[config.mk]
export PLATFORM = asap7
export DESIGN_NAME = alu_sequencer_flat
export DESIGN_NICKNAME = d
export VERILOG_FILES = /design/src/rtl/alu_sequencer_if.sv /design/src/rtl/alu_sequencer.sv /design/src/flat_wrapper.sv
export SDC_FILE = /design/constraint.sdc
export NUM_CORES = 1
export LEC_CHECK = 0
export ABC_AREA = 1
export BUFFER_PORTS_ARGS = -buffer_cell BUFx2_ASAP7_75t_R
export CAP_MARGIN = 25
export CORE_UTILIZATION = 45
export CORNER = BC
export DETAILED_ROUTE_END_ITERATION = 16
export PLACE_DENSITY_LB_ADDON = 0.12
export SKIP_CTS_REPAIR_TIMING = 1
export SKIP_LAST_GASP = 1
export SYNTH_ARGS = -nofsm -noshare
export SYNTH_HDL_FRONTEND = slang
export SYNTH_SLANG_ARGS = --single-unit
[constraint.sdc]
# times in ps, capacitances in fF
create_clock -name clk -period 230 [get_ports clk]
set_clock_uncertainty 10 [all_clocks]
set_input_delay 23 -clock clk [delete_from_list [all_inputs] [get_ports clk]]
set_output_delay 23 -clock clk [all_outputs]
set_load 3 [all_outputs]
[src/rtl/alu_sequencer_if.sv]
// Request/response bus between a client and the ALU sequencer.
// Latency: none (wires only).
// Backpressure: valid/ready on both the request and the response side.
interface alu_sequencer_if #(
  parameter int WIDTH = 32
);
  logic             req_valid;
  logic             req_ready;
  logic [2:0]       req_op;
  logic [WIDTH-1:0] req_a;
  logic [WIDTH-1:0] req_b;
  logic             rsp_valid;
  logic             rsp_ready;
  logic [WIDTH-1:0] rsp_result;
  logic             rsp_carry;
  logic             rsp_zero;
  logic             rsp_err;

  // Client side: issues requests, consumes responses.
  modport master (
    output req_valid, req_op, req_a, req_b, rsp_ready,
    input  req_ready, rsp_valid, rsp_result, rsp_carry, rsp_zero, rsp_err
  );

  // Sequencer side.
  modport slave (
    input  req_valid, req_op, req_a, req_b, rsp_ready,
    output req_ready, rsp_valid, rsp_result, rsp_carry, rsp_zero, rsp_err
  );
endinterface

[src/rtl/alu_sequencer.sv]
// Sequences AND/OR/ADD/SUB/MUL requests through an external combinational ALU.
// Latency: accept edge to rsp_valid is 1 edge (AND/OR/ADD/illegal), 2 (SUB), WIDTH (MUL).
// Backpressure: one request in flight; the response is held until rsp_ready, req_ready only in IDLE.
module alu_sequencer #(
  parameter int WIDTH = 32
) (
  input  logic             clk,
  input  logic             rst_n,
  alu_sequencer_if.slave   bus,
  output logic [WIDTH-1:0] alu_a,
  output logic [WIDTH-1:0] alu_b,
  output logic [3:0]       alu_sel,
  input  logic [WIDTH-1:0] alu_out,
  input  logic             alu_cout,
  input  logic             alu_z
);

  localparam int CW = $clog2(WIDTH);

  typedef enum logic [2:0] {
    S_IDLE,
    S_EXEC,
    S_NEG,
    S_SUBADD,
    S_MUL,
    S_RESP
  } state_t;

  state_t           r_state;
  logic [2:0]       r_op;
  logic [WIDTH-1:0] r_a;
  logic [WIDTH-1:0] r_b;
  logic [WIDTH-1:0] r_t;
  logic [WIDTH-1:0] r_acc;
  logic [WIDTH-1:0] r_mcand;
  logic [WIDTH-1:0] r_mplier;
  logic [CW-1:0]    r_cnt;
  logic             r_rsp_valid;
  logic [WIDTH-1:0] r_result;
  logic             r_carry;
  logic             r_zero;
  logic             r_err;

  logic             w_illegal;
  logic [WIDTH-1:0] w_acc_nxt;
  logic             w_mul_last;

  // Ops 101..111 never touch the ALU.
  assign w_illegal  = (r_op > 3'd4);
  // Shift-and-add: only add the shifted multiplicand when the current multiplier bit is set.
  assign w_acc_nxt  = r_mplier[0] ? alu_out : r_acc;
  assign w_mul_last = (r_cnt == CW'(WIDTH - 1));

  // req_ready is gated by rst_n so it reads 0 for the whole reset, not just after the first edge.
  assign bus.req_ready  = (r_state == S_IDLE) && rst_n;
  assign bus.rsp_valid  = r_rsp_valid;
  assign bus.rsp_result = r_result;
  assign bus.rsp_carry  = r_carry;
  assign bus.rsp_zero   = r_zero;
  assign bus.rsp_err    = r_err;

  // ALU operand/select decode from the registered state; parked at zero when the ALU is idle.
  always_comb begin
    alu_a   = '0;
    alu_b   = '0;
    alu_sel = 4'b0000;
    case (r_state)
      S_EXEC: begin
        if (!w_illegal) begin
          alu_a   = r_a;
          alu_b   = r_b;
          alu_sel = {1'b0, r_op};
        end
      end
      S_NEG: begin
        alu_a   = ~r_b;
        alu_b   = WIDTH'(1);
        alu_sel = 4'b0010;
      end
      S_SUBADD: begin
        alu_a   = r_a;
        alu_b   = r_t;
        alu_sel = 4'b0010;
      end
      S_MUL: begin
        alu_a   = r_acc;
        alu_b   = r_mcand;
        alu_sel = 4'b0010;
      end
      default: begin
        alu_a   = '0;
        alu_b   = '0;
        alu_sel = 4'b0000;
      end
    endcase
  end

  // Sequencer FSM with registered response outputs; reset aborts any operation in flight.
  always_ff @(posedge clk or negedge rst_n) begin
    if (!rst_n) begin
      r_state     <= S_IDLE;
      r_op        <= '0;
      r_a         <= '0;
      r_b         <= '0;
      r_t         <= '0;
      r_acc       <= '0;
      r_mcand     <= '0;
      r_mplier    <= '0;
      r_cnt       <= '0;
      r_rsp_valid <= 1'b0;
      r_result    <= '0;
      r_carry     <= 1'b0;
      r_zero      <= 1'b0;
      r_err       <= 1'b0;
    end else begin
      case (r_state)
        S_IDLE: begin
          if (bus.req_valid) begin
            r_op <= bus.req_op;
            r_a  <= bus.req_a;
            r_b  <= bus.req_b;
            case (bus.req_op)
              3'd3: r_state <= S_NEG;
              3'd4: begin
                r_acc    <= '0;
                r_mcand  <= bus.req_a;
                r_mplier <= bus.req_b;
                r_cnt    <= '0;
                r_state  <= S_MUL;
              end
              default: r_state <= S_EXEC;
            endcase
          end
        end
        S_EXEC: begin
          if (w_illegal) begin
            r_result <= '0;
            r_carry  <= 1'b0;
            r_zero   <= 1'b1;
            r_err    <= 1'b1;
          end else begin
            r_result <= alu_out;
            r_carry  <= (r_op == 3'd2) ? alu_cout : 1'b0;
            r_zero   <= alu_z;
            r_err    <= 1'b0;
          end
          r_rsp_valid <= 1'b1;
          r_state     <= S_RESP;
        end
        S_NEG: begin
          // Two's-complement of B; the carry out of this step is meaningless.
          r_t     <= alu_out;
          r_state <= S_SUBADD;
        end
        S_SUBADD: begin
          r_result    <= alu_out;
          r_carry     <= alu_cout;
          r_zero      <= alu_z;
          r_err       <= 1'b0;
          r_rsp_valid <= 1'b1;
          r_state     <= S_RESP;
        end
        S_MUL: begin
          r_acc    <= w_acc_nxt;
          r_mcand  <= r_mcand << 1;
          r_mplier <= r_mplier >> 1;
          r_cnt    <= r_cnt + CW'(1);
          if (w_mul_last) begin
            r_result    <= w_acc_nxt;
            r_carry     <= 1'b0;
            r_zero      <= (w_acc_nxt == '0);
            r_err       <= 1'b0;
            r_rsp_valid <= 1'b1;
            r_state     <= S_RESP;
          end
        end
        S_RESP: begin
          if (bus.rsp_ready) begin
            r_rsp_valid <= 1'b0;
            r_state     <= S_IDLE;
          end
        end
        default: r_state <= S_IDLE;
      endcase
    end
  end

endmodule

[src/flat_wrapper.sv]
// flat-port wrapper written by rule: the top's interface ports become plain ports
module alu_sequencer_flat 
#(
  parameter int WIDTH = 32
)
  (clk, rst_n, alu_a, alu_b, alu_sel, alu_out, alu_cout, alu_z, bus_req_valid, bus_req_op, bus_req_a, bus_req_b, bus_rsp_ready, bus_req_ready, bus_rsp_valid, bus_rsp_result, bus_rsp_carry, bus_rsp_zero, bus_rsp_err);
  alu_sequencer_if #(.WIDTH(WIDTH)) bus_i ();
  input  logic clk;
  input  logic rst_n;
  output logic [WIDTH-1:0] alu_a;
  output logic [WIDTH-1:0] alu_b;
  output logic [3:0] alu_sel;
  input  logic [WIDTH-1:0] alu_out;
  input  logic alu_cout;
  input  logic alu_z;
  input wire logic [$bits(bus_i.req_valid)-1:0] bus_req_valid;
  input wire logic [$bits(bus_i.req_op)-1:0] bus_req_op;
  input wire logic [$bits(bus_i.req_a)-1:0] bus_req_a;
  input wire logic [$bits(bus_i.req_b)-1:0] bus_req_b;
  input wire logic [$bits(bus_i.rsp_ready)-1:0] bus_rsp_ready;
  output wire logic [$bits(bus_i.req_ready)-1:0] bus_req_ready;
  output wire logic [$bits(bus_i.rsp_valid)-1:0] bus_rsp_valid;
  output wire logic [$bits(bus_i.rsp_result)-1:0] bus_rsp_result;
  output wire logic [$bits(bus_i.rsp_carry)-1:0] bus_rsp_carry;
  output wire logic [$bits(bus_i.rsp_zero)-1:0] bus_rsp_zero;
  output wire logic [$bits(bus_i.rsp_err)-1:0] bus_rsp_err;
  assign bus_i.req_valid = bus_req_valid;
  assign bus_i.req_op = bus_req_op;
  assign bus_i.req_a = bus_req_a;
  assign bus_i.req_b = bus_req_b;
  assign bus_i.rsp_ready = bus_rsp_ready;
  assign bus_req_ready = bus_i.req_ready;
  assign bus_rsp_valid = bus_i.rsp_valid;
  assign bus_rsp_result = bus_i.rsp_result;
  assign bus_rsp_carry = bus_i.rsp_carry;
  assign bus_rsp_zero = bus_i.rsp_zero;
  assign bus_rsp_err = bus_i.rsp_err;
  alu_sequencer #(.WIDTH(WIDTH)) u_core (.clk(clk), .rst_n(rst_n), .bus(bus_i), .alu_a(alu_a), .alu_b(alu_b), .alu_sel(alu_sel), .alu_out(alu_out), .alu_cout(alu_cout), .alu_z(alu_z));
endmodule
[asap7_excerpts/config.mk]
# Excerpt of asap7/config.mk
# A value set with ?= is a default, which the design's own settings replace.
export DONT_USE_CELLS          = *x1p*_ASAP7* *xp*_ASAP7*
export DONT_USE_CELLS          += SDF* ICG*
export MIN_ROUTING_LAYER       ?= M2
export MIN_CLK_ROUTING_LAYER   ?= M4
export MAX_ROUTING_LAYER       ?= M7
[asap7_excerpts/tech.lef]
# Excerpt of asap7/lef/asap7_tech_1x_201209.lef
LAYER M2
  TYPE ROUTING ;
  DIRECTION HORIZONTAL ;
  WIDTH 0.018 ;
  PITCH 0.045 0.036 ;
END M2
LAYER M3
  TYPE ROUTING ;
  DIRECTION VERTICAL ;
  PITCH 0.036 ;
  WIDTH 0.018 ;
END M3
LAYER M4
  TYPE ROUTING ;
  DIRECTION HORIZONTAL ;
  PITCH 0.048 ;
  WIDTH 0.024 ;
END M4
LAYER M5
  TYPE ROUTING ;
  DIRECTION VERTICAL ;
  PITCH 0.048 ;
  WIDTH 0.024 ;
END M5
LAYER M6
  TYPE ROUTING ;
  DIRECTION HORIZONTAL ;
  PITCH 0.064 ;
  WIDTH 0.032 ;
END M6
LAYER M7
  TYPE ROUTING ;
  DIRECTION VERTICAL ;
  PITCH 0.064 ;
  WIDTH 0.032 ;
  TYPE ROUTING ;
  DIRECTION VERTICAL ;
END M7
# Excerpt of asap7/lef/asap7sc7p5t_28_R_1x_220121a.lef
SITE asap7sc7p5t
  CLASS CORE ;
  SIZE 0.054 BY 0.270 ;
END asap7sc7p5t
[asap7_excerpts/setRC.tcl]
# Excerpt of asap7/setRC.tcl
# Resistance in kohm and capacitance in fF, per um of wire. Final timing uses extracted values instead.
set_layer_rc -layer M2 -resistance 4.62311E-02 -capacitance 1.84542E-01
set_layer_rc -layer M3 -resistance 3.63251E-02 -capacitance 1.53955E-01
set_layer_rc -layer M4 -resistance 2.03083E-02 -capacitance 1.89434E-01
set_layer_rc -layer M5 -resistance 1.93005E-02 -capacitance 1.71593E-01
set_layer_rc -layer M6 -resistance 1.18619E-02 -capacitance 1.76146E-01
set_layer_rc -layer M7 -resistance 1.25311E-02 -capacitance 1.47030E-01
set_wire_rc -signal -resistance 3.23151E-02 -capacitance 1.73323E-01
set_wire_rc -clock -resistance 5.13971E-02 -capacitance 1.44549E-01
[asap7_excerpts/cells.lib]
/* Excerpt of the cell library that the flow read, with its values unchanged. Cells: for some kinds
   of gate, the type with the most total area after synthesis of the first run. Some cells of the
   worst setup path after synthesis of the first run are included. Delay tables are given for some
   arcs of that path, cut to the rows and columns near its slews and loads. Where several tables fit
   an arc's edges, the slowest sets its delay; tables that set no delay on this path are left out.
   All files have the units and conditions of the first. Other cells, attributes and tables are
   omitted. */
/* asap7/lib/NLDM/asap7sc7p5t_AO_RVT_FF_nldm_211120.lib.gz */
library (asap7sc7p5t_AO_RVT_FF_nldm_211120) {
  delay_model : table_lookup;
  capacitive_load_unit (1,ff);
  leakage_power_unit : "1pW";
  time_unit : "1ps";
  voltage_unit : "1V";
  input_threshold_pct_fall : 50;
  input_threshold_pct_rise : 50;
  nom_temperature : 0;
  nom_voltage : 0.77;
  output_threshold_pct_fall : 50;
  output_threshold_pct_rise : 50;
  slew_lower_threshold_pct_fall : 10;
  slew_lower_threshold_pct_rise : 10;
  slew_upper_threshold_pct_fall : 90;
  slew_upper_threshold_pct_rise : 90;
  operating_conditions (PVT_0P77V_0C) {
    process : 1;
    temperature : 0;
    voltage : 0.77;
  }
  lu_table_template (delay_template_7x7_x1) {
    variable_1 : input_net_transition;
    variable_2 : total_output_net_capacitance;
  }
  cell (AO21x1_ASAP7_75t_R) {
    area : 0.08748;
    leakage_power () {
      value : 82.0151;
    }
    pin (Y) {
      direction : output;
      function : "(A1 * A2) + (B)";
      max_capacitance : 46.08;
    }
    pin (A1) {
      direction : input;
      capacitance : 0.620008;
      rise_capacitance : 0.620008;
      fall_capacitance : 0.611597;
    }
    pin (A2) {
      direction : input;
      capacitance : 0.634173;
      rise_capacitance : 0.634173;
      fall_capacitance : 0.634001;
    }
    pin (B) {
      direction : input;
      capacitance : 0.634463;
      rise_capacitance : 0.626818;
      fall_capacitance : 0.634463;
    }
  }
  cell (AO221x1_ASAP7_75t_R) {
    area : 0.1458;
    pin (Y) {
      direction : output;
      function : "(A1 * A2) + (B1 * B2) + (C)";
      max_capacitance : 46.08;
      timing () {
        related_pin : "C";
        timing_sense : positive_unate;
        timing_type : combinational;
        when : "(A1 * !A2 * B1 * !B2)";
        cell_fall (delay_template_7x7_x1) {
          index_1 ("10, 20, 40");
          index_2 ("2.88, 5.76");
          values ( \
            "28.9409, 36.3468", \
            "31.2034, 38.6154", \
            "35.1951, 42.6487" \
          );
        }
      }
    }
    pin (A1) {
      direction : input;
      capacitance : 0.524398;
      rise_capacitance : 0.51688;
      fall_capacitance : 0.524398;
    }
    pin (A2) {
      direction : input;
      capacitance : 0.490212;
      rise_capacitance : 0.487368;
      fall_capacitance : 0.490212;
    }
    pin (B1) {
      direction : input;
      capacitance : 0.570435;
      rise_capacitance : 0.570421;
      fall_capacitance : 0.570435;
    }
    pin (B2) {
      direction : input;
      capacitance : 0.537586;
      rise_capacitance : 0.537586;
      fall_capacitance : 0.532511;
    }
    pin (C) {
      direction : input;
      capacitance : 0.534412;
      rise_capacitance : 0.526688;
      fall_capacitance : 0.534412;
    }
  }
}
/* asap7/lib/NLDM/asap7sc7p5t_INVBUF_RVT_FF_nldm_220122.lib.gz */
library (asap7sc7p5t_INVBUF_RVT_FF_nldm_211120) {
  lu_table_template (delay_template_7x7_x1) {
    variable_1 : input_net_transition;
    variable_2 : total_output_net_capacitance;
  }
  cell (BUFx3_ASAP7_75t_R) {
    area : 0.08748;
    pin (Y) {
      direction : output;
      function : "A";
      max_capacitance : 92.16;
      timing () {
        related_pin : "A";
        timing_sense : positive_unate;
        timing_type : combinational;
        cell_rise (delay_template_7x7_x1) {
          index_1 ("5, 10, 20");
          index_2 ("5.76, 11.52");
          values ( \
            "16.1685, 21.4832", \
            "17.6644, 22.9715", \
            "20.3944, 25.6585" \
          );
        }
      }
    }
    pin (A) {
      direction : input;
      capacitance : 0.693513;
      rise_capacitance : 0.693366;
      fall_capacitance : 0.693513;
    }
  }
  cell (INVx1_ASAP7_75t_R) {
    area : 0.04374;
    leakage_power () {
      value : 32.6162;
    }
    pin (Y) {
      direction : output;
      function : "!A";
      max_capacitance : 46.08;
    }
    pin (A) {
      direction : input;
      capacitance : 0.683716;
      rise_capacitance : 0.683678;
      fall_capacitance : 0.683716;
    }
  }
  cell (INVx2_ASAP7_75t_R) {
    area : 0.05832;
    pin (Y) {
      direction : output;
      function : "!A";
      max_capacitance : 92.16;
      timing () {
        related_pin : "A";
        timing_sense : negative_unate;
        timing_type : combinational;
        cell_rise (delay_template_7x7_x1) {
          index_1 ("20, 40");
          index_2 ("1.44, 2.88");
          values ( \
            "8.25895, 11.2629", \
            "10.978, 14.9511" \
          );
        }
      }
    }
    pin (A) {
      direction : input;
      capacitance : 1.32045;
      rise_capacitance : 1.31949;
      fall_capacitance : 1.32045;
    }
  }
}
/* asap7/lib/NLDM/asap7sc7p5t_SIMPLE_RVT_FF_nldm_211120.lib.gz */
library (asap7sc7p5t_SIMPLE_RVT_FF_nldm_250407) {
  lu_table_template (delay_template_7x7) {
    variable_1 : input_net_transition;
    variable_2 : total_output_net_capacitance;
  }
  cell (AND3x1_ASAP7_75t_R) {
    area : 0.08748;
    cell_leakage_power : 64.4823;
    leakage_power () {
      value : 64.4823;
    }
    pin (Y) {
      direction : output;
      function : "(A * B * C)";
      max_capacitance : 46.08;
    }
    pin (A) {
      direction : input;
      capacitance : 0.653322;
      rise_capacitance : 0.652422;
      fall_capacitance : 0.653322;
    }
    pin (B) {
      direction : input;
      capacitance : 0.612447;
      rise_capacitance : 0.612447;
      fall_capacitance : 0.601276;
    }
    pin (C) {
      direction : input;
      capacitance : 0.645417;
      rise_capacitance : 0.645417;
      fall_capacitance : 0.633478;
    }
  }
  cell (NAND2x2_ASAP7_75t_R) {
    area : 0.1458;
    pin (Y) {
      direction : output;
      function : "(!A) + (!B)";
      max_capacitance : 92.16;
      timing () {
        related_pin : "B";
        timing_sense : negative_unate;
        timing_type : combinational;
        cell_rise (delay_template_7x7) {
          index_1 ("20, 40, 80");
          index_2 ("2.88, 5.76, 11.52");
          values ( \
            "12.9648, 17.418, 25.23", \
            "17.103, 22.9483, 32.1045", \
            "23.1983, 30.8732, 42.9056" \
          );
        }
      }
    }
    pin (A) {
      direction : input;
      capacitance : 2.09909;
      rise_capacitance : 2.09909;
      fall_capacitance : 2.03619;
    }
    pin (B) {
      direction : input;
      capacitance : 2.22176;
      rise_capacitance : 2.21795;
      fall_capacitance : 2.22176;
    }
  }
  cell (NOR2x1_ASAP7_75t_R) {
    area : 0.08748;
    cell_leakage_power : 45.8729;
    leakage_power () {
      value : 45.8729;
    }
    pin (Y) {
      direction : output;
      function : "(!A * !B)";
      max_capacitance : 46.08;
      timing () {
        related_pin : "B";
        timing_sense : negative_unate;
        timing_type : combinational;
        cell_fall (delay_template_7x7) {
          index_1 ("20, 40");
          index_2 ("0.72, 1.44, 2.88");
          values ( \
            "8.81029, 11.4265, 15.6103", \
            "11.1162, 14.5169, 20.0074" \
          );
        }
      }
    }
    pin (A) {
      direction : input;
      capacitance : 1.08944;
      rise_capacitance : 1.05275;
      fall_capacitance : 1.08944;
    }
    pin (B) {
      direction : input;
      capacitance : 1.10419;
      rise_capacitance : 1.10419;
      fall_capacitance : 1.10223;
    }
  }
  cell (NOR2x2_ASAP7_75t_R) {
    area : 0.1458;
    pin (Y) {
      direction : output;
      function : "(!A * !B)";
      max_capacitance : 92.16;
      timing () {
        related_pin : "B";
        timing_sense : negative_unate;
        timing_type : combinational;
        cell_fall (delay_template_7x7) {
          index_1 ("10, 20, 40");
          index_2 ("5.76, 11.52, 23.04");
          values ( \
            "12.7118, 19.545, 33.0224", \
            "15.7468, 22.679, 36.2024", \
            "20.1329, 28.7236, 42.6161" \
          );
        }
      }
    }
    pin (A) {
      direction : input;
      capacitance : 2.10831;
      rise_capacitance : 2.03878;
      fall_capacitance : 2.10831;
    }
    pin (B) {
      direction : input;
      capacitance : 2.22658;
      rise_capacitance : 2.22658;
      fall_capacitance : 2.22236;
    }
  }
}
/* asap7/lib/NLDM/asap7sc7p5t_SEQ_RVT_FF_nldm_220123.lib */
library (asap7sc7p5t_SEQ_RVT_FF_nldm_220123) {
  lu_table_template (delay_template_7x7) {
    variable_1 : input_net_transition;
    variable_2 : total_output_net_capacitance;
  }
  cell (DFFASRHQNx1_ASAP7_75t_R) {
    area : 0.37908;
    leakage_power () {
      value : 190.671;
    }
    pin (QN) {
      direction : output;
      function : "IQN";
      max_capacitance : 46.08;
      timing () {
        related_pin : "CLK";
        timing_sense : non_unate;
        timing_type : rising_edge;
        cell_fall (delay_template_7x7) {
          index_1 ("5, 10, 20");
          index_2 ("5.76, 11.52");
          values ( \
            "56.3899, 71.9257", \
            "57.9249, 73.4601", \
            "60.73, 76.2625" \
          );
        }
      }
    }
    pin (CLK) {
      direction : input;
      capacitance : 0.503152;
      rise_capacitance : 0.503152;
      fall_capacitance : 0.502958;
    }
    pin (D) {
      direction : input;
      capacitance : 0.623429;
      rise_capacitance : 0.623429;
      fall_capacitance : 0.620511;
    }
    pin (RESETN) {
      direction : input;
      capacitance : 0.802909;
      rise_capacitance : 0.802909;
      fall_capacitance : 0.800303;
    }
    pin (SETN) {
      direction : input;
      capacitance : 1.16446;
      rise_capacitance : 1.16211;
      fall_capacitance : 1.16446;
    }
    ff (IQN,IQNN) {
      clear : "!SETN";
      clocked_on : "CLK";
      next_state : "!D";
      preset : "!RESETN";
    }
  }
}
======== After elaboration in Yosys (flattened, before gate mapping) ========
Cells that the tools add are included.
storage, ports and cells
  register bits after elaboration ......... 239
  bits of input ports ..................... 105
  output and inout port bits .............. 105
  word-level logic and storage cells ...... 82
cells by class
  add/subtract/negate cells ............... 1
  magnitude comparators ................... 1
  equality and inequality tests ........... 13
  multiplexer cells ....................... 39
  bitwise logic cells ..................... 1
  reductions and logical operators ........ 13
operator list
  operator                                              count
  2-to-1 mux 32 bit                                     11
  case mux 32 bit (4 select lines)                      2
  case mux 32 bit (2 select lines)                      3
  case mux 32 bit (3 select lines)                      1
  zero test 32 bit                                      1
  inverter 32 bit                                       1
  case mux 3 bit (5 select lines)                       1
  equality test 3 x 2 -> 1 bit, second input constant   4
  2-to-1 mux 3 bit                                      4
  case mux 1 bit (3 select lines)                       4
  case mux 3 bit (2 select lines)                       2
  2-to-1 mux 5 bit                                      2
  case mux 5 bit (2 select lines)                       1
  equality test 3 bit, second input constant            3
  AND reduction 3 bit                                   3
  2-to-1 mux 1 bit                                      8
  != test 2 bit, second input constant                  3
  nonzero test 3 bit                                    2
  adder 5 x 1 -> 5 bit, second input constant           1
  equality test 5 bit, second input constant            1
  AND reduction 2 bit                                   2
  equality test 3 x 1 -> 1 bit, second input constant   1
  greater-than comparator 3 bit, second input constant  1
  zero test 3 bit                                       1
  5 further kinds                                       5

======== Logic depth before layout (Yosys ltp) ========
Gate-level depths: netlist of the first run.
  word-level depth ........................ 4
  mapped depth ............................ 10
  depth with buffers taken out ............ 8

======== Least setup slack after synthesis of the first run ========
OpenSTA, ideal clock, no wires.
  kind .................................... flip-flop to output port
  start ................................... register u_core.r_state[1]
  end ..................................... output alu_b[10]
  arrival time ............................ 200.6 ps
  data required time ...................... 197.0 ps
  setup slack ............................. -3.6 ps
  stages on the path, launching flop included .. 8
  buffers on the path ..................... 2
  cells stage by stage .................... DFFASRHQNx1 -> NAND2x2 -> NOR2x2 -> INVx2 -> BUFx3 -> BUFx3 -> NOR2x1 -> AO221x1
between the ends
  cells in the longest elaborated chain, start to end .. 2
  elaborated cells between the ends (all ways) .. 5
  those cells by class .................... eq/ne: 4; mux: 1
RTL lines
  element                                            line                  source
  start: declaration                                 alu_sequencer.sv:29   state_t r_state;
  start signal: assignment                           alu_sequencer.sv:101  r_state <= S_IDLE;
  start signal: assignment                           alu_sequencer.sv:123  3'd3: r_state <= S_NEG;
  start signal: assignment                           alu_sequencer.sv:129  r_state <= S_MUL;
  equality test 3 bit, or another cell as far along  alu_sequencer.sv:67   case (r_state)
  case mux 32 bit (4 select lines) *                 alu_sequencer.sv:67
  end: declaration                                   flat_wrapper.sv:11    output logic [WIDTH-1:0] alu_b;
Every way passes the cells marked *; elsewhere a longest branch is shown, timed or not.

======== Worst setup path after layout of the first run ========
  start ................................... register u_core.r_state[1]
  end ..................................... output alu_b[16]
Same word-level chain as after synthesis.

======== The excerpt's cells in the synthesized netlist of the first run ========
cells by type
  library cell      count  area of all instances (um^2)
  DFFASRHQNx1       239    90.600
  AO21x1            302    26.419
  NOR2x1            217    18.983
  AO221x1           64     9.331
  AND3x1            105    9.185
  INVx1             189    8.267
  BUFx3             14     1.225
  NAND2x2           2      0.292
  NOR2x2            2      0.292
  INVx2             2      0.117
  other types (19)  267    23.926
  total             1,403  188.636

======== Cell delays on the worst setup path before layout of the first run ========
OpenSTA, ideal clock, no wires.
start of the path
  kind .................................... flip-flop to output port
  clock arrival at the launching flip-flop .. 0.0 ps
arcs
  library cell  arc      transitions  slew at the input (ps)  output load (fF)  cell delay (ps)
  DFFASRHQNx1   CLK->QN  rise->fall   0.0                     6.27              56.2
  NAND2x2       B->Y     fall->rise   42.8                    7.12              25.7
  NOR2x2        B->Y     rise->fall   31.5                    7.47              20.6
  INVx2         A->Y     fall->rise   28.7                    2.54              12.0
  BUFx3         A->Y     rise->rise   14.5                    7.18              20.2
  BUFx3         A->Y     rise->rise   17.5                    11.04             24.6
  NOR2x1        B->Y     rise->fall   25.1                    1.17              11.2
  AO221x1       C->Y     fall->fall   13.7                    3.00              30.1
at the end point
  arrival time ............................ 200.6 ps
  data required time ...................... 197.0 ps
  setup slack ............................. -3.6 ps

==> results by group, run 1 <==
Outcome
  • Status: finished with violations
  • Failing checks: negative hold slack, negative setup slack

Detailed routing
  • Vias per cell: 6.76
  • DR iter-0 viols: 529
  • Routed wire length: 5140 µm
  • ANT nets after route: 0
  • DRC Markers: 0
  • Routed via count: 16432
  • Routed len/inst: approximately 2.1 µm
  • Drt pass-1 iters: 5

Worst setup path
  • Critical Path Fanout Max: 20
  • WS Path Type: flip-flop to primary output
  • Required time worst endpoint: 197 ps
  • R2r setup slk: -8 ps
  • Worst Reg-to-Reg Cells: 9
  • Critical Path AT: ~260 ps
  • Start of the worst register-to-register path: u_core.r_state[0]$_DFFE_PN0P_
  • RR Endpoint: u_core.bus.rsp_result[4]$_DFFE_PN0P_
  • CP Launch Type: flip-flop
  • CP Capture Type: primary output

Logic synthesis
  • Mapped cell area: 189 µm²
  • Sequential share of the synthesized area: 0.480
  • Most used flip-flop cell after synthesis: DFFASRHQNx1
  • Syn_area_per_cell: around 0.13 µm²
  • Leading area contributor after synthesis: DFFASRHQNx1
  • Top cell type's share of synthesized area: 0.480
  • Synth Register Bits: about 240
  • Unique masters post-synth: 29
  • Dominant cells by area after synthesis: DFFASRHQNx1 48%, AO21x1 14%, NOR2x1 10%
  • Async S/R FF share, synth: 1.00
  • Synthesis Warnings: 1
  • Synth Instances: 1403

Cells and area
  • Area grow syn2layout: 37.2%
  • Commonest cells after routing, fill and taps aside: 616 x BUFx2, 302 x AO21x1, 239 x DFFASRHQNx1, 239 x TIEHIx1, 209 x NOR2x1
  • Multi-input logic area: 83.0 µm²
  • Most common cell after layout, fill and taps aside: BUFx2
  • Antenna fix cells: 0
  • Fillers: 2337
  • Fin nets: 2372
  • Non-filler cells, final: between 2000 and 2500
  • Sequential Area: 90.6 µm²
  • Fraction of layout cells with a size suffix above 1: 0.385

STA
  • FMAX: around 3.4 GHz
  • Final Cycle Share: 1.29
  • Relative slew margins: 0.537
  • Setup ws final: -66.9 ps
  • Worst-margin pin slew: approximately 150 ps
  • RSZ-0062 raised after global routing: yes
  • Slew Viols, Final: 0
  • Setup Viol. Count Final: 97
  • Min cycle time layout: approximately 300 ps
  • Hold Vio Cnt, Final: between 100 and 150
  • Hold WS: -35.8 ps

Clocking
  • CTS buffer count: 28
  • H-Tree Depth: 1
  • Clock Path Buffers: 3
  • Clk sinks: 239
  • Clock Tree Root: BUFx4
  • TritonCTS clock tree: done
  • Clock Latency Late Sink: 76 ps
  • Reg clk slew, reported paths: 13 ps

GRT
  • GR peak layer: M2
  • M4 usage in global routing: 0.0236
  • GR M2 Demand/Resource: 0.296
  • Number of global-route vias before repair: 12339
  • Overflow after GRT: 0
  • GR Layer Usage M3: 0.198
  • GR Util All Layers: 0.110
  • Largest net degree at the start of global routing: 67
  • First-pass GRT wire length: around 7100 µm

Power
  • Clock power frac: 0.132
  • Sequential share of power: 0.281
  • Logic pwr share: 0.586
  • Power Dens Cells: 36900 nW/µm²
  • Max VDD drop: 9.82 mV
  • Net Switching: between 3 and 4 mW
  • Sw Share: 0.402
  • Internal: 5.71 mW
  • Leakage: 130 nW

Min path
  • Hold Crit Start: alu_out[13]
  • Hold Path Depth: 3
  • Worst Hold Class: primary input to flip-flop
  • WHS Endpoint: u_core.r_t[13]$_DFFE_PN0P_

Floorplanning
  • Die height: 22.5 µm
  • Starting Density: 0.456
  • FP Rows: 75
  • Die Span X: 22.5 µm
  • Core Footprint: 413 µm²
  • Die area: 505 µm²
  • I/O Pins: 210

Place
  • Post-Place Cells: just under 2000
  • Detailed-placement wirelength estimate: 3640 µm
  • Pre-CTS setup slack: 9.50 ps
  • Final weighted congestion in routability-driven placement: between 0.6 and 0.7
  • Port bufs: 208

Job
  • Max-Cap Viols: 0
## how the worst max path moves through the flow
stage	slack, ps	startpoint	cells past startpoint	end
after floorplan	0.9	u_core.r_state[1]$_DFFE_PN0P_	7	alu_b[10]
after global placement	13	u_core.r_state[1]$_DFFE_PN0P_	8	u_core.r_mplier[29]$_DFFE_PN0P_
after detailed placement	9	u_core.r_state[1]$_DFFE_PN0P_	8	u_core.r_mplier[28]$_DFFE_PN0P_
after CTS	-69	u_core.r_state[1]$_DFFE_PN0P_	6	alu_a[31]
after global routing	-74	u_core.r_state[0]$_DFFE_PN0P_	7	alu_b[23]
final	-67	u_core.r_state[1]$_DFFE_PN0P_	7	alu_b[16]
## synthesized netlist by cell type (8+ instances only)
cell,count
AO21x1,302
DFFASRHQNx1,239
AND3x1,105
BUFx3,14
AOI21x1,8
AO221x1,64
OAI21x1,9
INVx1,189
NOR2x1,217
NAND2x1,34
AO21x2,28
OA21x2,11
AND2x2,73
BUFx2,82
## metal layers
layer  routed length (µm)  vias up
M1                      -     6100
M2                   1970     8958
M3                   2380     1194
M4                    595      180
M5                    190        0
M6                      0        0
M7                      0        -
## power by group through the flow
| stage | sequential [mW] | clock (mW) | combinational, mW |
|---|---|---|---|
| CTS | 2.68 | 1.27 | 5.04 |
| global route | 2.71 | 1.32 | 5.82 |
| detailed placement | 2.71 | 0 | 5.02 |
| global placement | 2.70 | 0 | 4.99 |
| floorplan | 2.67 | 0 | 4.12 |
| finish | 2.68 | 1.26 | 5.59 |
## logic make-up after synthesis
group           share of synthesized area
other cells                      0.000464
xor+xnor                          0.00170
simple gates                        0.208
buf+inv                            0.0844
flops                               0.480
compound gates                      0.225
## through the flow
stage	util	total power [mW]	setup TNS [ps]	instance area, µm²	hold slack [ps]
after global routing	0.626	9.85	-5066	259	-38.7
after global placement	0.528	7.69	0	218	20.7
after detailed placement	0.528	7.73	0	218	21.4
after floorplan	-	6.79	0	199	-3.90
after CTS	0.544	8.99	-4284	225	-59.8
final	0.626	9.54	-4289	259	-35.8
## registers in the layout, summed over array words and instances (netlist names), 5 cells and up
signal	count
u_core.bus.rsp_result	32
u_core.r_a	32
u_core.r_acc	32
u_core.r_b	32
u_core.r_cnt	5
u_core.r_mcand	32
u_core.r_mplier	32
u_core.r_t	32
## critical path: stages (launching register included)
cell,delay (ps)
DFFASRHQNx1,53
BUFx3,22
AND3x4,21
NAND2x2,11
INVx2,10
BUFx6f,17
AO221x1,29
BUFx2,20
## layout make-up
| type | instances | share of cell area |
|---|---|---|
| Timing Repair Buffer | 694 | 0.213 |
| Tie cell | 240 | 0.0406 |
| Tap cell | 150 | 0.0169 |
| Inverter | 192 | 0.0332 |
| Sequential cell | 239 | 0.350 |
| Clock buffer | 45 | 0.0257 |
| Multi-Input combinational cell | 872 | 0.321 |
(Power assumes the default switching activity.)
==> run 2: changes to the inputs <==
==> constraint.sdc (replaced) <==
# times in ps, capacitances in fF
create_clock -name clk -period 230 [get_ports clk]
set_clock_uncertainty 10 [all_clocks]
set_input_delay 23 -clock clk [delete_from_list [all_inputs] [get_ports clk]]
set_output_delay 23 -clock clk [all_outputs]
set_load 2 [all_outputs]
==> results by group, run 2 (synthesis results as in run 1) <==
Power
  • Power Dens Cells: 37900 nW/µm² (was 36900 nW/µm²)
  • Max VDD drop: 10.4 mV (was 9.82 mV)
  • Leakage: 142 nW (was 130 nW)
  • Final Total Pwr: 10.3 mW (was 9.54 mW)

STA
  • Setup ws final: -67.2 ps (was -66.9 ps)
  • Setup TNS: -6625 ps (was -4289 ps)
  • Hold WS: -33.3 ps (was -35.8 ps)
  • Hold Vio Cnt, Final: 105 (was 113)
  • Relative slew margins: 0.421 (was 0.537)
  • Slew Viols, Final: 0 (unchanged)
  • Min cycle time layout: 297 ps (about the same)
  • Worst-margin pin slew: 185 ps (was 148 ps)
  • Setup Viol. Count Final: 203 (was 97)
  • RSZ-0062 raised after global routing: yes (unchanged)
  • Final Cycle Share: 1.29 (about the same)
  • FMAX: 3.36 GHz (was 3.37 GHz)

Detailed routing
  • M2 WL: 2030 µm (was 1970 µm)
  • Routed wire length: 5650 µm (was 5140 µm)
  • Routed len/inst: 2.26 µm (was 2.11 µm)
  • Drt pass-1 iters: 4 (was 5)
  • Vias per cell: 6.77 (was 6.76)
  • DRC Markers: 0 (unchanged)
  • DR WL M4: 686 µm (was 595 µm)
  • ANT nets after route: 0 (unchanged)
  • Routed wl M3: 2730 µm (was 2380 µm)
  • Routed via count: 16968 (was 16432)
  • DR iter-0 viols: 386 (was 529)

Cells and area
  • Non-filler cells, final: 2505 (was 2432)
  • Area grow syn2layout: 44.6% (was 37.2%)
  • Fin nets: 2438 (was 2372)
  • Most common cell after layout, fill and taps aside: BUFx2 (unchanged)
  • Fraction of layout cells with a size suffix above 1: 0.423 (was 0.385)
  • Fillers: 2239 (was 2337)
  • Antenna fix cells: 0 (unchanged)
  • Fin util: 0.660 (was 0.626)
  • Commonest cells after routing, fill and taps aside: 598 x BUFx2, 302 x AO21x1, 239 x DFFASRHQNx1, 239 x TIEHIx1, 184 x INVx1 (was 616 x BUFx2, 302 x AO21x1, 239 x DFFASRHQNx1, 239 x TIEHIx1, 209 x NOR2x1)

Clocking
  • CTS buffer count: 28 (unchanged)
  • Clock Latency Late Sink: 76 ps (about the same)
  • Clock Tree Root: BUFx4 (unchanged)
  • Clk sinks: 239 (unchanged)
  • TritonCTS clock tree: done (unchanged)
  • H-Tree Depth: 1 (unchanged)
  • Reg clk slew, reported paths: 13 ps (about the same)
  • Clock Path Buffers: 3 (unchanged)

Outcome
  • Status: finished with violations (unchanged)
  • Failing checks: negative hold slack, negative setup slack (unchanged)

Min path
  • Worst Hold Class: primary input to flip-flop (unchanged)

GRT
  • First-pass GRT wire length: 7260 µm (was 7100 µm)
  • Number of global-route vias before repair: 12620 (was 12339)
  • GR Util All Layers: 0.113 (was 0.110)
  • Largest net degree at the start of global routing: 75 (was 67)
  • Overflow after GRT: 0 (unchanged)

Worst setup path
  • Kind of cell adding the most delay to the critical path: buffers and inverters (unchanged)
  • Top cell by count, worst path: BUFx3
  • Critical Path AT: 264 ps (about the same)
  • CP Capture Type: primary output (unchanged)
  • Critical path cell sequence: BUFx3 > NAND2x2 > NOR2x2 > INVx5 > BUFx12f > NOR2x1 > AO221x1 > BUFx3 (was BUFx3 > AND3x4 > NAND2x2 > INVx2 > BUFx6f > AO221x1 > BUFx2)
  • CP Launch Type: flip-flop (unchanged)
  • Required time worst endpoint: 197 ps (about the same)
  • Critical Path Fanout Max: 8 (was 20)
  • Crit path buffers/inverters: 4 (unchanged)
  • WS Path Type: flip-flop to primary output (unchanged)
  • Critical-path top delay cell: DFFASRHQNx1 (unchanged)
  • Max incr delay on CP: 50 ps (was 53 ps)

Floorplanning
  • Die Span X: 22.5 µm (unchanged)
  • Core Footprint: 413 µm² (unchanged)
  • Die area: 505 µm² (unchanged)
  • Starting Density: 0.456 (unchanged)
  • FP Rows: 75 (unchanged)
  • I/O Pins: 210 (unchanged)
  • Die height: 22.5 µm (unchanged)

Place
  • Detailed-placement wirelength estimate: 3740 µm (was 3640 µm)
  • Post-Place Cells: 1957 (was 1963)
  • Final weighted congestion in routability-driven placement: 0.590 (was 0.607)
  • Port bufs: 208 (unchanged)

Job
  • Max-Cap Viols: 0 (unchanged)
[run 2: cell type report]
type | count | area, µm² | area share
repair inverters | 3 | 0.408 | 0.00150
multi-input cells | 872 | 85.8 | 0.315
clock inverters | 4 | 0.306 | 0.00112
repair buffers | 757 | 64.6 | 0.237
well taps | 150 | 4.37 | 0.0160
flip-flops and latches | 239 | 90.6 | 0.332
inverters | 192 | 8.79 | 0.0322
tie cells | 240 | 10.5 | 0.0385
clock buffers | 48 | 7.38 | 0.0271
[run 2: report_power, final]
group,leakage [nW],switching (mW),internal [mW],total (mW)
Sequential,26.4,0.401,2.32,2.72
Combinational,109,3.09,3.12,6.21
Clock,6.46,0.587,0.814,1.40
[run 2: metal layers]
layer	GRT usage	vias up	part of all wire
M1	-	6239	-
M2	0.299	9162	0.36
M3	0.209	1358	0.48
M4	0.0245	209	0.12
M5	0.0281	0	0.035
M6	0	0	0
M7	0	-	0
[run 2: worst register-to-register path: stages, from the launching register on]
cell and delay, ps:
DFFASRHQNx1 50, BUFx3 19, NAND2x2 8, NOR2x2 13, INVx5 13, BUFx3 18, BUFx4f 13, AO21x2 25
NAND2x2 23, BUFx6f 21, BUFx6f 15, AND2x2 16, AO21x2 11
[run 2: stage by stage]
stage | area, µm² | setup WS (ps)
floorplan | 199 | -0.679
global placement | 218 | 7.99
detailed placement | 218 | 3.86
CTS | 226 | -74.0
global route | 273 | -76.8
finish | 273 | -67.2
[run 2: path summary, 6_finish.rpt]
kind                       slack, ps  cells past startpoint                                     to                             start
min in group asynchronous         14                      6        u_core.r_mplier[29]$_DFFE_PN0P_                             rst_n
setup reg to reg                 -40                     12   u_core.bus.rsp_result[7]$_DFFE_PN0P_     u_core.r_state[0]$_DFFE_PN0P_
max in group asynchronous         87                      7  u_core.bus.rsp_result[10]$_DFFE_PN0P_                             rst_n
setup / recovery                 -67                      8                              alu_b[15]     u_core.r_state[0]$_DFFE_PN0P_
hold reg to reg                   38                      2       u_core.bus.rsp_valid$_DFFE_PN0P_  u_core.bus.rsp_valid$_DFFE_PN0P_
hold / removal                   -33                      3             u_core.r_t[20]$_DFFE_PN0P_                       alu_out[20]
==> run 3: changes to the inputs <==
--- a/config.mk
+++ b/config.mk
@@ -5,7 +5,7 @@
 export SDC_FILE = /design/constraint.sdc
 export NUM_CORES = 1
 export LEC_CHECK = 0
-export ABC_AREA = 1
+export ABC_AREA = 0
 export BUFFER_PORTS_ARGS = -buffer_cell BUFx2_ASAP7_75t_R
 export CAP_MARGIN = 25
 export CORE_UTILIZATION = 45
==> results by group, run 3 <==
Outcome
  • Status: finished with violations (unchanged)
  • Failing checks: negative hold slack, negative setup slack (unchanged)

STA
  • Relative slew margins: 0.591 (was 0.421)
  • RSZ-0062 raised after global routing: yes (unchanged)
  • Setup ws final: -72.0 ps (was -67.2 ps)
  • Hold WS: -24.7 ps (was -33.3 ps)
  • Final Cycle Share: 1.31 (was 1.29)
  • Hold Vio Cnt, Final: 120 (was 105)
  • Min cycle time layout: 302 ps (was 297 ps)
  • Worst-margin pin slew: 131 ps (was 185 ps)
  • Setup Viol. Count Final: 193 (was 203)
  • FMAX: 3.31 GHz (was 3.36 GHz)
  • Slew Viols, Final: 0 (unchanged)

Place
  • Final weighted congestion in routability-driven placement: 0.600 (was 0.590)
  • Port bufs: 208 (unchanged)
  • Detailed-placement wirelength estimate: 3800 µm (was 3740 µm)
  • Post-Place Cells: 1797 (was 1957)
  • Pre-CTS setup slack: 10.7 ps (was 3.86 ps)
  • DP Area: 215 µm² (was 218 µm²)

Detailed routing
  • Drt pass-1 iters: 4 (unchanged)
  • DRC Markers: 0 (unchanged)
  • ANT nets after route: 0 (unchanged)
  • M2 WL: 1990 µm (was 2030 µm)
  • Routed len/inst: 2.46 µm (was 2.26 µm)
  • Routed via count: 16613 (was 16968)
  • Routed wire length: 5510 µm (was 5650 µm)
  • Routed wl M3: 2610 µm (was 2730 µm)
  • DR WL M4: 724 µm (was 686 µm)
  • Vias per cell: 7.41 (was 6.77)
  • DR iter-0 viols: 552 (was 386)

Worst setup path
  • Start of the worst register-to-register path: u_core.r_state[0]$_DFFE_PN0P_ (unchanged)
  • Critical Path AT: 269 ps (was 264 ps)
  • Critical-path top delay cell: DFFASRHQNx1 (unchanged)
  • CP Capture Type: primary output (unchanged)
  • Required time worst endpoint: 197 ps (about the same)
  • CP Launch Type: flip-flop (unchanged)
  • Critical Path Fanout Max: 23 (was 8)
  • Kind of cell adding the most delay to the critical path: flip-flops (was buffers and inverters)
  • Crit path buffers/inverters: 3 (was 4)
  • CP Launch Point: u_core.r_state[0]$_DFFE_PN0P_ (unchanged)
  • WS Path Type: flip-flop to primary output (unchanged)
  • Critical path cell sequence: NAND2x1 > OR2x2 > BUFx6f > OA222x2 > INVx1 > BUFx2 (was BUFx3 > NAND2x2 > NOR2x2 > INVx5 > BUFx12f > NOR2x1 > AO221x1 > BUFx3)
  • Max incr delay on CP: 54 ps (was 50 ps)

Min path
  • Hold Crit Start: bus_req_b[15] (was alu_out[20])
  • Worst Hold Class: primary input to flip-flop (unchanged)

Clocking
  • CTS buffer count: 28 (unchanged)
  • Clk sinks: 239 (unchanged)
  • Clock Tree Root: BUFx4 (unchanged)
  • H-Tree Depth: 1 (unchanged)
  • Clock Latency Late Sink: 76 ps (about the same)
  • Reg clk slew, reported paths: 13 ps (about the same)
  • TritonCTS clock tree: done (unchanged)
  • Clock Path Buffers: 3 (unchanged)

Cells and area
  • Fraction of layout cells with a size suffix above 1: 0.453 (was 0.423)
  • Fin area: 253 µm² (was 273 µm²)
  • Non-filler cells, final: 2242 (was 2505)
  • Most common cell after layout, fill and taps aside: BUFx2 (unchanged)
  • Fin nets: 2177 (was 2438)
  • Antenna fix cells: 0 (unchanged)
  • Fillers: 2213 (was 2239)
  • Area grow syn2layout: 37.8% (was 44.6%)
  • Commonest cells after routing, fill and taps aside: 584 x BUFx2, 239 x DFFASRHQNx1, 239 x TIEHIx1, 158 x AO21x1, 149 x INVx1 (was 598 x BUFx2, 302 x AO21x1, 239 x DFFASRHQNx1, 239 x TIEHIx1, 184 x INVx1)

Floorplanning
  • Core Footprint: 402 µm² (was 413 µm²)
  • FP Rows: 74 (was 75)
  • Starting Density: 0.457 (was 0.456)
  • Die Span X: 22.2 µm (was 22.5 µm)
  • Die area: 493 µm² (was 505 µm²)
  • Die height: 22.2 µm (was 22.5 µm)
  • I/O Pins: 210 (unchanged)

Power
  • Leakage: 128 nW (was 142 nW)
  • Net Switching: 3.48 mW (was 4.08 mW)
  • Internal: 5.81 mW (was 6.26 mW)
  • Sequential share of power: 0.328 (was 0.264)
  • Logic pwr share: 0.503 (was 0.601)
  • Max VDD drop: 9.04 mV (was 10.4 mV)
  • Final Total Pwr: 9.29 mW (was 10.3 mW)
  • Sw Share: 0.375 (was 0.394)
  • Power Dens Cells: 36700 nW/µm² (was 37900 nW/µm²)
  • Clock power frac: 0.169 (was 0.136)

GRT
  • First-pass GRT wire length: 7430 µm (was 7260 µm)
  • Largest net degree at the start of global routing: 53 (was 75)
  • Overflow after GRT: 0 (unchanged)
  • GR Util All Layers: 0.121 (was 0.113)
  • Number of global-route vias before repair: 12648 (was 12620)

Logic synthesis
  • Dominant cells by area after synthesis: DFFASRHQNx1 49%, AO21x1 7.6%, NOR2x1 5.0% (was DFFASRHQNx1 48%, AO21x1 14%, NOR2x1 10%)
  • Syn_area_per_cell: 0.150 µm² (was 0.134 µm²)
  • Most used flip-flop cell after synthesis: DFFASRHQNx1 (unchanged)
  • Leading area contributor after synthesis: DFFASRHQNx1 (unchanged)
  • Synth Instances: 1229 (was 1403)
  • Count leader, synth: DFFASRHQNx1 (was AO21x1)
  • Async S/R FF share, synth: 1.00 (unchanged)
  • Unique masters post-synth: 31 (was 29)
  • Synthesis Warnings: 1 (unchanged)
  • Sequential share of the synthesized area: 0.493 (was 0.480)
  • Mapped cell area: 184 µm² (was 189 µm²)
  • Top cell type's share of synthesized area: 0.493 (was 0.480)
  • Synth Register Bits: 239 (unchanged)
  • Top cells by count, synth: 239 x DFFASRHQNx1, 160 x AO21x1, 150 x INVx1, 106 x NOR2x1, 88 x BUFx2 (was 302 x AO21x1, 239 x DFFASRHQNx1, 217 x NOR2x1, 189 x INVx1, 105 x AND3x1)

Job
  • Max-Cap Viols: 0 (unchanged)
-- run 3: final cells by class --
class	instances	area [µm²]	share of cell area
flip-flops and latches	239	90.6	0.358
multi-input cells	732	78.8	0.312
repair buffers	681	53.6	0.212
tie cells	240	10.5	0.0415
clock buffers	48	8.41	0.0332
inverters	150	6.58	0.0260
well taps	148	4.32	0.0170
clock inverters	4	0.292	0.00115
-- run 3: final timing paths --
path | slack (ps) | cells after the start | end
worst max-delay path | -72 | 6 | alu_b[5]
worst min-delay path | -25 | 4 | u_core.r_b[15]$_DFFE_PN0P_
worst max register to register | -17 | 9 | u_core.r_mplier[13]$_DFFE_PN0P_
worst min register to register | 27 | 1 | u_core.r_mplier[1]$_DFFE_PN0P_
max in group asynchronous | 114 | 6 | u_core.r_mplier[27]$_DFFE_PN0P_
min in group asynchronous | 10 | 5 | u_core.bus.rsp_carry$_DFFE_PN0P_
-- run 3: cells by family after synthesis --
group           count (synthesis)  share of synthesized area
compound gates                448                      0.286
simple gates                  284                      0.140
buf+inv                       256                     0.0801
flops                         239                      0.493
other cells                     2                   0.000476
-- run 3: power by group through the flow --
| stage | Combinational, mW | Clock [mW] | Sequential (mW) |
|---|---|---|---|
| finish | 4.67 | 1.57 | 3.04 |
| floorplan | 3.28 | 0 | 2.95 |
| CTS | 4.33 | 1.57 | 3.02 |
| detailed placement | 4.32 | 0 | 3.05 |
| global placement | 4.29 | 0 | 3.05 |
| global route | 4.85 | 1.63 | 3.07 |
-- run 3: layer usage --
metal,global-route usage,up-vias,share of wire
M7,0,-,0
M6,0,0,0.00018
M5,0.0293,2,0.034
M4,0.0338,201,0.13
M3,0.225,1423,0.47
M2,0.312,9194,0.36
M1,-,5793,-
-- run 3: tightest hold or removal path: stages --
cell and delay [ps]:
BUFx2 10, BUFx2 12, BUFx2 13, AO21x1 14
-- run 3: through the flow --
step	TNS, ps	utilization	hold WS (ps)
after floorplan	0	-	-3.90
after global placement	0	0.533	23.2
after detailed placement	0	0.533	23.2
after CTS	-4209	0.555	-57.5
after global routing	-6404	0.629	-29.8
final	-5235	0.629	-24.7
